==> config.mk <==
export PLATFORM = ihp-sg13g2
export DESIGN_NAME = round_sequencer
export DESIGN_NICKNAME = d
export VERILOG_FILES = /design/src/rtl/round_sequencer.sv
export SDC_FILE = /design/constraint.sdc
export NUM_CORES = 1
export LEC_CHECK = 0
export ABC_AREA = 0
export BUFFER_PORTS_ARGS = -buffer_cell sg13g2_buf_2
export CORE_UTILIZATION = 45
export DETAILED_ROUTE_END_ITERATION = 6
export GPL_TIMING_DRIVEN = 0
export PLACE_DENSITY = 0.69
export SYNTH_ARGS = -nofsm -noshare
export SYNTH_HDL_FRONTEND = slang
export SYNTH_SLANG_ARGS = --single-unit
==> constraint.sdc <==
create_clock -name clk -period 2.1 [get_ports clk]
set_input_delay 0.105 -clock clk [delete_from_list [all_inputs] [get_ports clk]]
set_output_delay 0.105 -clock clk [all_outputs]
set_load 0.03 [all_outputs]
==> src/rtl/round_sequencer.sv <==
// Reflex game flow controller: rest gap, response window and round counting.
// Each game ends early once the judge's error count reaches the budget.
module round_sequencer #(
  parameter int CLK_PER_TICK     = 5_000_000,
  parameter int TICKS_PER_WINDOW = 30,
  parameter int GAP_TICKS        = 10,
  parameter int NUM_ROUNDS       = 16,
  parameter int MAX_WRONG        = 3,
  parameter logic [7:0] LFSR_SEED = 8'hA5
) (
  input  logic       clk,
  input  logic       rst,
  input  logic       start,
  input  logic [7:0] judge_wrong,
  output logic       level,
  output logic [3:0] action,
  output logic [7:0] count,
  output logic [7:0] round,
  output logic [7:0] errors,
  output logic       game_over,
  output logic       win
);

  typedef enum logic [1:0] {
    IDLE, GAP, WINDOW, DONE
  } state_t;

  state_t      state;
  logic [31:0] presc;
  logic [31:0] gap_cnt;
  logic [7:0]  lfsr;
  logic [7:0]  base;

  logic       tick;
  logic [7:0] diff;
  logic [7:0] lfsr_next;

  assign tick      = (presc == 32'(CLK_PER_TICK - 1));
  assign diff      = judge_wrong - base;
  assign lfsr_next = {lfsr[6:0],
                      lfsr[7] ^ lfsr[5] ^ lfsr[4] ^ lfsr[3]};

  always_ff @(posedge clk) begin
    if (rst) begin
      state     <= IDLE;
      presc     <= '0;
      gap_cnt   <= '0;
      lfsr      <= LFSR_SEED;
      base      <= '0;
      level     <= 1'b0;
      action    <= '0;
      count     <= '0;
      round     <= '0;
      errors    <= '0;
      game_over <= 1'b0;
      win       <= 1'b0;
    end else begin
      unique case (state)
        IDLE, DONE: begin
          if (start) begin
            state     <= GAP;
            base      <= judge_wrong;
            presc     <= '0;
            gap_cnt   <= '0;
            level     <= 1'b0;
            count     <= '0;
            round     <= '0;
            errors    <= '0;
            game_over <= 1'b0;
            win       <= 1'b0;
          end
        end
        GAP, WINDOW: begin
          errors <= diff;
          // error budget outranks window expiry and the win check
          if (diff >= 8'(MAX_WRONG)) begin
            state     <= DONE;
            presc     <= '0;
            level     <= 1'b0;
            game_over <= 1'b1;
            win       <= 1'b0;
          end else begin
            presc <= tick ? '0 : presc + 32'd1;
            if (state == GAP) begin
              if (tick) begin
                if (gap_cnt == 32'(GAP_TICKS - 1)) begin
                  state   <= WINDOW;
                  gap_cnt <= '0;
                  lfsr    <= lfsr_next;
                  action  <= {2'b00, lfsr_next[1:0]};
                  round   <= round + 8'd1;
                  count   <= '0;
                  level   <= 1'b1;
                end else begin
                  gap_cnt <= gap_cnt + 32'd1;
                end
              end
            end else if (tick) begin
              if (count == 8'(TICKS_PER_WINDOW - 1)) begin
                level <= 1'b0;
                if (round == 8'(NUM_ROUNDS)) begin
                  state     <= DONE;
                  game_over <= 1'b1;
                  win       <= 1'b1;
                end else begin
                  state <= GAP;
                  count <= '0;
                end
              end else begin
                count <= count + 8'd1;
              end
            end
          end
        end
      endcase
    end
  end

endmodule
After elaboration in Yosys (flattened, before gate mapping) --
Index checks and enable logic that the tools add are counted.
Operators by class: add/sub/neg operators 5, multipliers 0, divide/modulo/power cells 0, magnitude comparators 1, eq/ne operators 20, shifts and indexed selects 0, mux-type cells 49, bitwise operators 4, reduce and logical (&&, ||, !) cells 10
Operators by type and width (number):
- 32-bit 2-to-1 mux | 7
- 32-bit case mux with 2 select lines | 2
- 8-bit 2-to-1 mux | 12
- 32-bit by 1-bit adder with 32-bit output (second input constant) | 2
- 8-bit case mux with 2 select lines | 3
- 32-bit by 23-bit == test with 1-bit output (second input constant) | 1
- 32-bit by 4-bit == test with 1-bit output (second input constant) | 1
- 5-bit AND reduction | 4
- 8-bit by 1-bit adder with 8-bit output (second input constant) | 2
- 8-bit by 5-bit == test with 1-bit output (second input constant) | 2
- 2-bit 2-to-1 mux | 8
- 3-bit inequality test (second input constant) | 5
- 1-bit 2-to-1 mux | 13
- 4-bit inequality test (second input constant) | 3
- 2-bit inequality test (second input constant) | 5
- 8-bit by 2-bit greater-or-equal comparator with 1-bit output (second input constant) | 1
- 4-bit AND reduction | 2
- 8-bit subtractor | 1
- 1-bit case mux with 2 select lines | 3
- 2-bit == test (second input constant) | 2
- 2-bit case mux with 2 select lines | 1
- 2-bit OR reduction | 2
- 1-bit XOR | 3
- 2-bit by 1-bit == test with 1-bit output (second input constant) | 1
- 3 further kinds | 3
Storage, ports and cells: flip-flop bits (word level) 111, bits in latches 0, memory bits (writable) 0, bits in read-only memories 0, input bits 11, output and inout port bits 31, memories 0

Logic depth before layout (Yosys ltp) --
Gate-level depths: netlist of run 1.
depth in word-level cells 7, mapped depth 12, gate-level depth less buffers 9

Worst setup path after synthesis of run 1 --
Ideal clock, no wire load.
path kind reg-to-reg, from register base[1], to register presc[30], library setup time 0.138 ns, arrival 1.796 ns, data required time 1.962 ns, slack 0.166 ns, stages on the path, launching flop included 12, clock period less this slack 1.934 ns, cell sequence dfrbpq_1 nand2b_2 a221oi_1 nor3_1 nor3_2 mux2_1 a221oi_1 buf_4 and2_2 buf_8 nand3_1 a221oi_1
On the way: cells in the longest elaborated chain, start to end 4
RTL lines:
- start, declared | RTL line 32 | logic [7:0] base;
- start signal, assigned | RTL line 62 | base <= judge_wrong;
- 8-bit subtractor | RTL line 39 | assign diff = judge_wrong - base;
- 8-bit by 2-bit greater-or-equal comparator with 1-bit output | RTL line 76 | if (diff >= 8'(MAX_WRONG)) begin
- 32-bit 2-to-1 mux | RTL line 76
- 32-bit case mux with 2 select lines | RTL line 58 | unique case (state)
- end signal, assigned | RTL line 83 | presc <= tick ? '0 : presc + 32'd1;
- end, declared | RTL line 29 | logic [31:0] presc;
Every way passes these cells. A chain may end at the register's enable or synchronous reset.

Worst setup path after layout of run 1 --
from register base[1], to register lfsr[3]
On the way: cells in the longest elaborated chain, start to end 4
RTL lines:
- 8-bit subtractor | RTL line 39
- 8-bit by 2-bit greater-or-equal comparator with 1-bit output | RTL line 76
- 1-bit inverter (no source line)
- 5-bit AND reduction (no source line)
- end signal, assigned | RTL line 89 | lfsr <= lfsr_next;
- end, declared | RTL line 31 | logic [7:0] lfsr;
Every way passes these cells.

==> results of run 1 <==
-- placed cells by master, fill, tap and decap left out, drive strengths merged --
cell and count:
inv 35, xnor2 11, tielo 2, or2 9, buf 197, dfrbpq 110, and4 7, nand3b 18
nor2 43, and2 29, nor2b 21, tiehi 110, nand2b 24, or4 13, and3 22, mux2 15
a22oi 2, nor3 12, xor2 9, a221oi 4, nor4 21, nand2 84, a21oi 96, o21ai 81
nand4 27, dlygate4sd3 9, a21o 2, nand3 32, or3 26
-- worst max-delay path by stage --
| stage | startpoint | end | slack [ns] | cells past startpoint |
|---|---|---|---|---|
| floorplan | base[1] | presc[30] | 0.17 | 11 |
| global placement | base[1] | lfsr[1] | -0.17 | 11 |
| detailed placement | base[1] | presc[5] | -0.76 | 15 |
| CTS | base[1] | lfsr[1] | -0.08 | 13 |
| global route | base[0] | lfsr[4] | -0.25 | 14 |
| finish | base[1] | lfsr[3] | -0.05 | 14 |
-- worst max-delay path: stages, from the launching register on --
cell	delay (ns)
sg13g2_dfrbpq_2	0.18
sg13g2_nand2b_2	0.10
sg13g2_a221oi_1	0.25
sg13g2_nor3_2	0.10
sg13g2_nor3_2	0.17
sg13g2_mux2_1	0.21
sg13g2_a221oi_1	0.15
sg13g2_buf_2	0.12
sg13g2_buf_1	0.07
sg13g2_nand4_1	0.16
sg13g2_buf_2	0.14
sg13g2_buf_8	0.08
sg13g2_buf_16	0.08
sg13g2_mux2_1	0.13
sg13g2_and2_1	0.08
-- state kept, by name, summed over array words and instances, names as in the netlist --
name	flops
game_over	1
errors	8
level	1
round	8
count	8
base	8
action	1
lfsr	8
state	2
gap_cnt	32
win	1
presc	32
-- layer usage --
metal   vias up  GRT usage, %  share of wire [%]
Metal1     3345             -                  -
Metal2     2911          21.8                 57
Metal3      130          12.3                 41
Metal4        2         0.213                2.8
Metal5        -             0             0.0040
-- through the flow --
step	cells	util [%]	cell area (um2)
after global routing	1071	59.7	15900
after CTS	1043	56.0	14900
after floorplan	918	-	12900
after detailed placement	994	50.9	13600
final	1071	59.7	15900
after global placement	957	49.9	13300
-- timing repair --
action,in CTS,in global routing
hold buffers,9,0
endpoints found under the setup margin,93,93
gates cloned,0,0
setup buffers,28,30
endpoints found under the hold margin,9,0
pin swaps,23,87
gates resized for setup,56,85
-- power by group through the flow --
stage | registers [uW] | logic, uW | clock network [uW]
global route | 2880 | 597 | 1860
floorplan | 2920 | 231 | 0
detailed placement | 2900 | 371 | 0
CTS | 2880 | 412 | 1790
finish | 2880 | 551 | 1760
global placement | 2900 | 348 | 0
-- final cells by class --
| class | count | area share, % |
|---|---|---|
| inverters | 33 | 1.13 |
| tie cells | 112 | 5.12 |
| clock inverters | 2 | 0.0685 |
| repair buffers | 138 | 11.5 |
| clock buffers | 17 | 4.72 |
| multi-input cells | 608 | 39.3 |
| flip-flops and latches | 110 | 33.9 |
| plain buffers | 51 | 4.28 |
-- cells by family (layout without fill, tap and decap cells) --
kind of cell    count (synthesis)  after routing
simple gates                  388            388
compound gates                185            185
flops                         110            110
buf+inv                        88            241
xor+xnor                       20             20
mux                            15             15
other cells                     2            112
==> impl.org, run 1 <==
** Clock network
- Clock edge transition at the registers on the reported setup and hold paths :: 0.03 ns
- TritonCTS built the clock tree.
- Counting the buffers created by CTS gives 17.
- Counting along the longest clock path gives a buffer depth of 2.
- Clock latency on the worst-skew pair :: 0.30 ns
- H-tree levels :: 4
- The tree built by TritonCTS fans out to 110 sinks.
- Root buffer cell :: sg13g2_buf_8

** Critical path
- Maximum net fanout on the critical path :: 8
- Register-to-register setup slack :: -0.05 ns
- The endpoint identified for the worst register-to-register timing path is lfsr[3].
- Start of the worst register-to-register path :: base[1]
- Critical Path End Type :: register
- Kind of launch point of the worst setup path :: register
- For the worst setup path, the data required time is 2.29 ns.
- Data arrival time of the critical path :: 2.34 ns
- Register-to-Register Path Depth :: 14
- The critical path in this run is classified as register to register.

** Pwr
- The share of total power dissipated in sequential elements is 55.5%.
- VDD sags by at most 7.73 mV.
- Power comes to 5190 uW.
- The share of total power dissipated in combinational logic is 10.6%.
- For this design the total switching power over the nets is 919 uW.
- Leakage :: 0.772 uW
- Clock share of power :: 33.9%
- Internal power comes to 4270 uW.
- Switching part of the total :: 17.7%
- Power density normalized to cell area :: 327 mW/mm2

** Synth
- Number of cells produced by synthesis :: 808
- Summing the areas of all and, or, nand and nor instances in the mapped netlist gives 31.0% of the synthesized area.
- By count the netlist is led by sg13g2_dfrbpq_1, sg13g2_a21oi_1, sg13g2_nand2_1, sg13g2_o21ai_1, sg13g2_nor2_1.
- Number of storage elements in the synthesis netlist :: 110
- Cell with the most instances after synthesis :: sg13g2_dfrbpq_1
- Summing the areas of all compound-gate instances in the mapped netlist gives 14.1% of the synthesized area.
- After synthesis, the largest family of logic cells by area is simple AND/OR/NAND/NOR gates.
- Cells taking the most area after synthesis :: sg13g2_dfrbpq_1, sg13g2_a21oi_1, sg13g2_o21ai_1, sg13g2_nand2_1, sg13g2_or3_1
- Sequential elements use 44.4% of the synthesized area.
- After synthesis the cells add up to 0.0121 mm2.
- Synth Area per Inst :: 15.0 um2
- Synth top area share :: 44.4%
- The synthesized netlist devotes 2.39% of its cell area to XOR and XNOR gates.
- Fraction of synthesized area in multiplexers :: 2.24%
- Among all flip-flop cells after synthesis, the most frequent one is sg13g2_dfrbpq_1.
- Cell taking the most area after synthesis :: sg13g2_dfrbpq_1
- For this run, the number of Yosys warnings is 1.
- Synth unique cells :: 37

** Global route
- Number of global-route vias before repair :: 6109
- GRT Total Usage :: 8.32%
- Largest net degree at the start of global routing :: 17
- Number of antenna violations at the first check in global routing :: 0
- Global-route congestion overflow total :: 0
- Global-route wire length before repair :: 38700 um

** STA
- Across all hold checks on the routed design, the worst slack comes to 0.143 ns.
- Final critical delay including setup and external delays :: 2.15 ns
- Final cycle utilization of the critical path :: 103%
- Adding up every negative setup slack in the final design gives -0.741 ns.
- The final-report max-slew violation count was 0.
- Max-Slew Margin vs Limit :: 82.5%
- Setup Viol. Count Final :: 37
- Final hold vios :: 0
- The max-fanout violation count is 1.
- Clock tree skew after final layout :: 0.00401 ns
- Setup repair after global routing could not meet its margin everywhere.
- For the pin with the worst max-slew slack, the measured transition is 0.439 ns.
- Final worst setup slack :: -0.0543 ns
- Max Freq :: 464 MHz

** Placement
- In this run the tool buffered the top-level ports with 39 buffer cells.
- Routability congestion estimate from global placement :: 0.462
- The HPWL after detailed placement is 17900 um.
- Prior to clock tree synthesis, the placed netlist has a worst setup slack of -0.762 ns.

** Route
- Routed length on Metal4 :: 701 um
- Wires add up to 24900 um.
- Via/cell ratio :: 5.96
- Metal3 layer wire length in the routed design :: 10100 um
- Count of routing violations after the opening detailed-route iteration :: 377
- Once detail routing completed, the nets flagged for antenna violations numbered 0.
- DRC :: 0
- Total via count after detailed routing :: 6388
- TritonRoute pass-1 iters :: 4
- Dividing the detail-routed wire length by the instance count gives 23.2 um.
- Routed length on Metal2 :: 14100 um

** Floorplan
- Die Y :: 199 um
- Die X :: 199 um
- The design received a total of 0 well taps at floorplan.
- Total I/O pin count :: 42
- Initial core utilization :: 45.6%
- DIE AREA :: 0.0397 mm2
- The floorplan has 43 rows.
- Core region area :: 0.0266 mm2

** Status
- Outcome :: complete, but fails checks
- The final reports fail on max-fanout violations, negative setup slack.

** Cells and area
- Fill cell count :: 1394
- Multi-input combinational cell area :: 0.00624 mm2
- In the final layout, the share of cells above drive strength 1 is 14.5%.
- Across the whole layout, storage elements account for 0.00539 mm2.
- Area grow syn2layout :: 30.9%
- The final layout contains 1082 nets.
- Antenna diode instance count :: 0

** Min path
- Cell count of the worst hold path :: 4
- HP Class :: input port to register
- Launch instance of the worst min-delay path :: judge_wrong[0]
- Hold Path End :: errors[0]

** Run
- Max-cap violations in this run came to 0.
Power figures use the tool's default switching activity.
==> inputs of run 2 (changes only) <==
--- a/config.mk
+++ b/config.mk
@@ -10,6 +10,7 @@
 export CORE_UTILIZATION = 45
 export DETAILED_ROUTE_END_ITERATION = 6
 export GPL_TIMING_DRIVEN = 0
+export MAX_ROUTING_LAYER = Metal4
 export PLACE_DENSITY = 0.69
 export SYNTH_ARGS = -nofsm -noshare
 export SYNTH_HDL_FRONTEND = slang
==> run 2 against run 1 <==
- the run still ends with max-fanout violations, negative setup slack unresolved
- non-clock buffer count is 2 lower
- highest routed layer is now Metal4
- cell area is 0.10% lower
- fmax is 0.37% lower
- critical endpoint is now gap_cnt[28]
- total power hardly changed
- die area stayed put
==> impl.org, run 2 (synthesized netlist as in run 1, its figures left out) <==
** Clock network
- TritonCTS built the clock tree.
- Clock latency on the worst-skew pair :: 0.30 ns (about the same)
- Number of sinks handled by clock tree synthesis :: 110 (unchanged)
- Clock edge transition at the registers on the reported setup and hold paths :: 0.03 ns (about the same)
- Root buffer cell :: sg13g2_buf_8
- H-tree levels :: 4 (unchanged)
- Total CTS buffers :: 17 (unchanged)
- The maximum buffer depth of the clock tree was 2 (unchanged).

** Floorplan
- Standard-cell rows :: 43 (unchanged)
- Die Y :: 199 um (unchanged)
- The boundary pin count came to 42 (unchanged).
- The tapcell count is 0 (unchanged).
- DIE AREA :: 0.0397 mm2 (unchanged)
- The width of the die is 199 um (unchanged).
- Core region area :: 0.0266 mm2 (unchanged)
- Initial core utilization :: 45.6% (unchanged)

** Critical path
- Maximum net fanout on the critical path :: 8 (unchanged)
- Following the worst setup path forward leads to its endpoint at gap_cnt[28].
- Required time at the endpoint of the critical path :: 2.28 ns (about the same)
- STA classifies the critical path startpoint as a register.
- The minimum setup slack among reg-to-reg paths is -0.06 ns (about the same).
- Register-to-Register Path Depth :: 15 (+1)
- Start of the worst register-to-register path :: base[1]
- Type of the setup path with the least slack :: register to register
- Tracing the worst setup path back leads to its startpoint at base[1].
- Data arrival time of the critical path :: 2.35 ns (about the same)
- STA classifies the critical path endpoint as a register.
- The worst register-to-register path ends at gap_cnt[28].

** STA
- Post-Route Setup TNS :: -1.07 ns (-0.325 ns)
- The maximum frequency from static timing analysis is 462 MHz (-0.37%).
- Pins over their fanout limit :: 1 (unchanged)
- Actual transition at the worst max-transition pin :: 0.446 ns (+0.00727 ns)
- Setup repair after global routing could not meet its margin everywhere.
- Final hold vios :: 0 (unchanged)
- The clock period minus final worst setup slack is 2.16 ns (+0.00796 ns).
- The final count of negative-setup-slack endpoints was 39 (+5.4%).
- Final cycle utilization of the critical path :: 103% (+0.38 points)
- Max-Slew Margin vs Limit :: 82.2% (-0.29 points)
- Clock tree skew after final layout :: 0.00337 ns (-0.000637 ns)
- Worst hold slack :: 0.138 ns (-0.00506 ns)
- The final-report max-slew violation count was 0 (unchanged).
- The post-route worst setup slack came to -0.0623 ns (-0.00796 ns).

** Status
- The checks that failed: max-fanout violations, negative setup slack.
- The flow ran to the end, but the final reports show violations.

** Global route
- The all-layer global routing usage came to 11.5% (+3.2 points).
- Number of antenna violations at the first check in global routing :: 0 (unchanged)
- Number of global-route vias before repair :: 6165 (+0.92%)
- The maximum number of pins on one net before global-route repair was 17 (unchanged).
- The sum of overflow across all layers after global routing came to 0 (unchanged).
- The wire length of the first global-routing pass was 38600 um (about the same).

** Route
- Count of routing violations after the opening detailed-route iteration :: 394 (+4.5%)
- Total via count after detailed routing :: 6362 (-0.41%)
- WL final :: 24800 um (-0.25%)
- The count of antenna-violating nets left after detailed routing came to 0 (unchanged).
- The via count normalized by instance count is 5.95 (-0.22%).
- TritonRoute pass-1 iters :: 4 (unchanged)
- The total DRC errors in the routed layout is 0 (unchanged).
- The mean routed wirelength per cell was 23.2 um (about the same).

** Placement
- The weighted congestion at the end of routability-driven global placement is 0.568 (+23%).
- The setup slack at placement was -0.762 ns (unchanged).
- The number of I/O port buffers is 39 (unchanged).
- The half-perimeter wire length of the detailed placement result is 17900 um (unchanged).

** Pwr
- Worst vdd rail ir drop :: 7.74 mV (+0.11%)
- Clock share of power :: 33.9% (about the same)
- The static leakage was 0.773 uW (+0.17%).
- The internal portion of total power was 4270 uW (about the same).
- Switch Pwr :: 915 uW (-0.40%)
- The part of the power in registers came to 55.5% (about the same).
- The share of power burned in combinational logic was 10.6% (about the same).
- Switching part of the total :: 17.7% (-0.053 points)
- The power density normalized to cell area is 327 mW/mm2 (about the same).
- Total chip power :: 5180 uW (about the same)

** Min path
- Cell count of the worst hold path :: 4 (unchanged)
- The min-delay analysis places its worst path in the category input port to register.

** Cells and area
- The final antenna diode count is 0 (unchanged).
- Fraction of final layout cells sized beyond drive strength 1 :: 14.4% (-0.066 points)
- Area grow syn2layout :: 30.8%
- The largest registers in the layout are gap_cnt (32), presc (32).
- Number of nets at the end of the flow :: 1080 (-0.18%)
- Commonest non-fill, non-tap cell in the layout :: sg13g2_tiehi
- Leaving out fill and tap cells, the most frequent cells in the layout are sg13g2_tiehi, sg13g2_dfrbpq_1, sg13g2_buf_1.
- Fin util :: 59.6% (-0.061 points)

** Run
- Number of violations of the max-capacitance limit :: 0 (unchanged)
-- run 2: cell types whose count changed in the layout (fill, tap and decap cells not counted) --
cell / change
sg13g2_buf_1: -1
sg13g2_buf_2: -1
-- run 2: worst min-delay path by stage --
stage	start	to	slack [ns]
2_1_floorplan	judge_wrong[0]	base[0]	0.21
6_report	judge_wrong[0]	errors[0]	0.14
4_1_cts	judge_wrong[0]	errors[0]	0.10
3_3_place_gp	action[0]	action[0]	0.29
3_5_place_dp	gap_cnt[3]	gap_cnt[3]	0.30
5_1_grt	judge_wrong[0]	errors[0]	0.14
-- run 2: worst max-delay path, stage by stage (launching register included) --
cell and delay, ns:
sg13g2_dfrbpq_2 0.18, sg13g2_nand2b_2 0.10, sg13g2_a221oi_1 0.25, sg13g2_nor3_2 0.10
sg13g2_nor3_2 0.17, sg13g2_buf_2 0.15, sg13g2_mux2_2 0.20, sg13g2_buf_2 0.09
sg13g2_nor4_2 0.16, sg13g2_a21oi_2 0.11, sg13g2_buf_8 0.11, sg13g2_buf_8 0.08
sg13g2_buf_16 0.07, sg13g2_buf_16 0.07, sg13g2_o21ai_1 0.11, sg13g2_a21oi_1 0.08
-- run 2: layout make-up --
| type | instances | area [um2] |
|---|---|---|
| Buffer | 51 | 680 |
| Clock buffer | 17 | 749 |
| Clock inverter | 2 | 10.9 |
| Fill cell | 1392 | 10700 |
| Inverter | 33 | 180 |
| Multi-Input combinational cell | 608 | 6240 |
| Sequential cell | 110 | 5390 |
| Tie cell | 112 | 813 |
| Timing Repair Buffer | 136 | 1810 |
-- run 2: power by group through the flow --
| stage | Sequential, uW | Combinational [uW] | Clock, uW |
|---|---|---|---|
| after detailed placement | 2900 | 371 | 0 |
| final | 2880 | 548 | 1760 |
| after CTS | 2880 | 412 | 1790 |
| after global placement | 2900 | 348 | 0 |
| after global routing | 2880 | 595 | 1860 |
| after floorplan | 2920 | 231 | 0 |
-- run 2: per-layer routing --
| metal | global-route usage, % | vias up | wire length, um |
|---|---|---|---|
| Metal5 | - | - | 0 |
| Metal4 | 0.213 | 0 | 767 |
| Metal3 | 12.3 | 134 | 10100 |
| Metal2 | 21.8 | 2896 | 14000 |
| Metal1 | - | 3332 | - |
-- run 2: stage by stage --
stage	cells	area (um2)
6_report	1069	15900
3_3_place_gp	957	13300
2_1_floorplan	918	12900
5_1_grt	1069	15900
4_1_cts	1043	14900
3_5_place_dp	994	13600
-- run 2: repair_timing --
item                                    in CTS  in global routing
hold buffers                                 9                  0
resized for setup                           56                 84
hold endpoints to repair                     9                  0
setup buffers                               28                 28
endpoints found under the setup margin      93                 93
pin swaps                                   23                 83
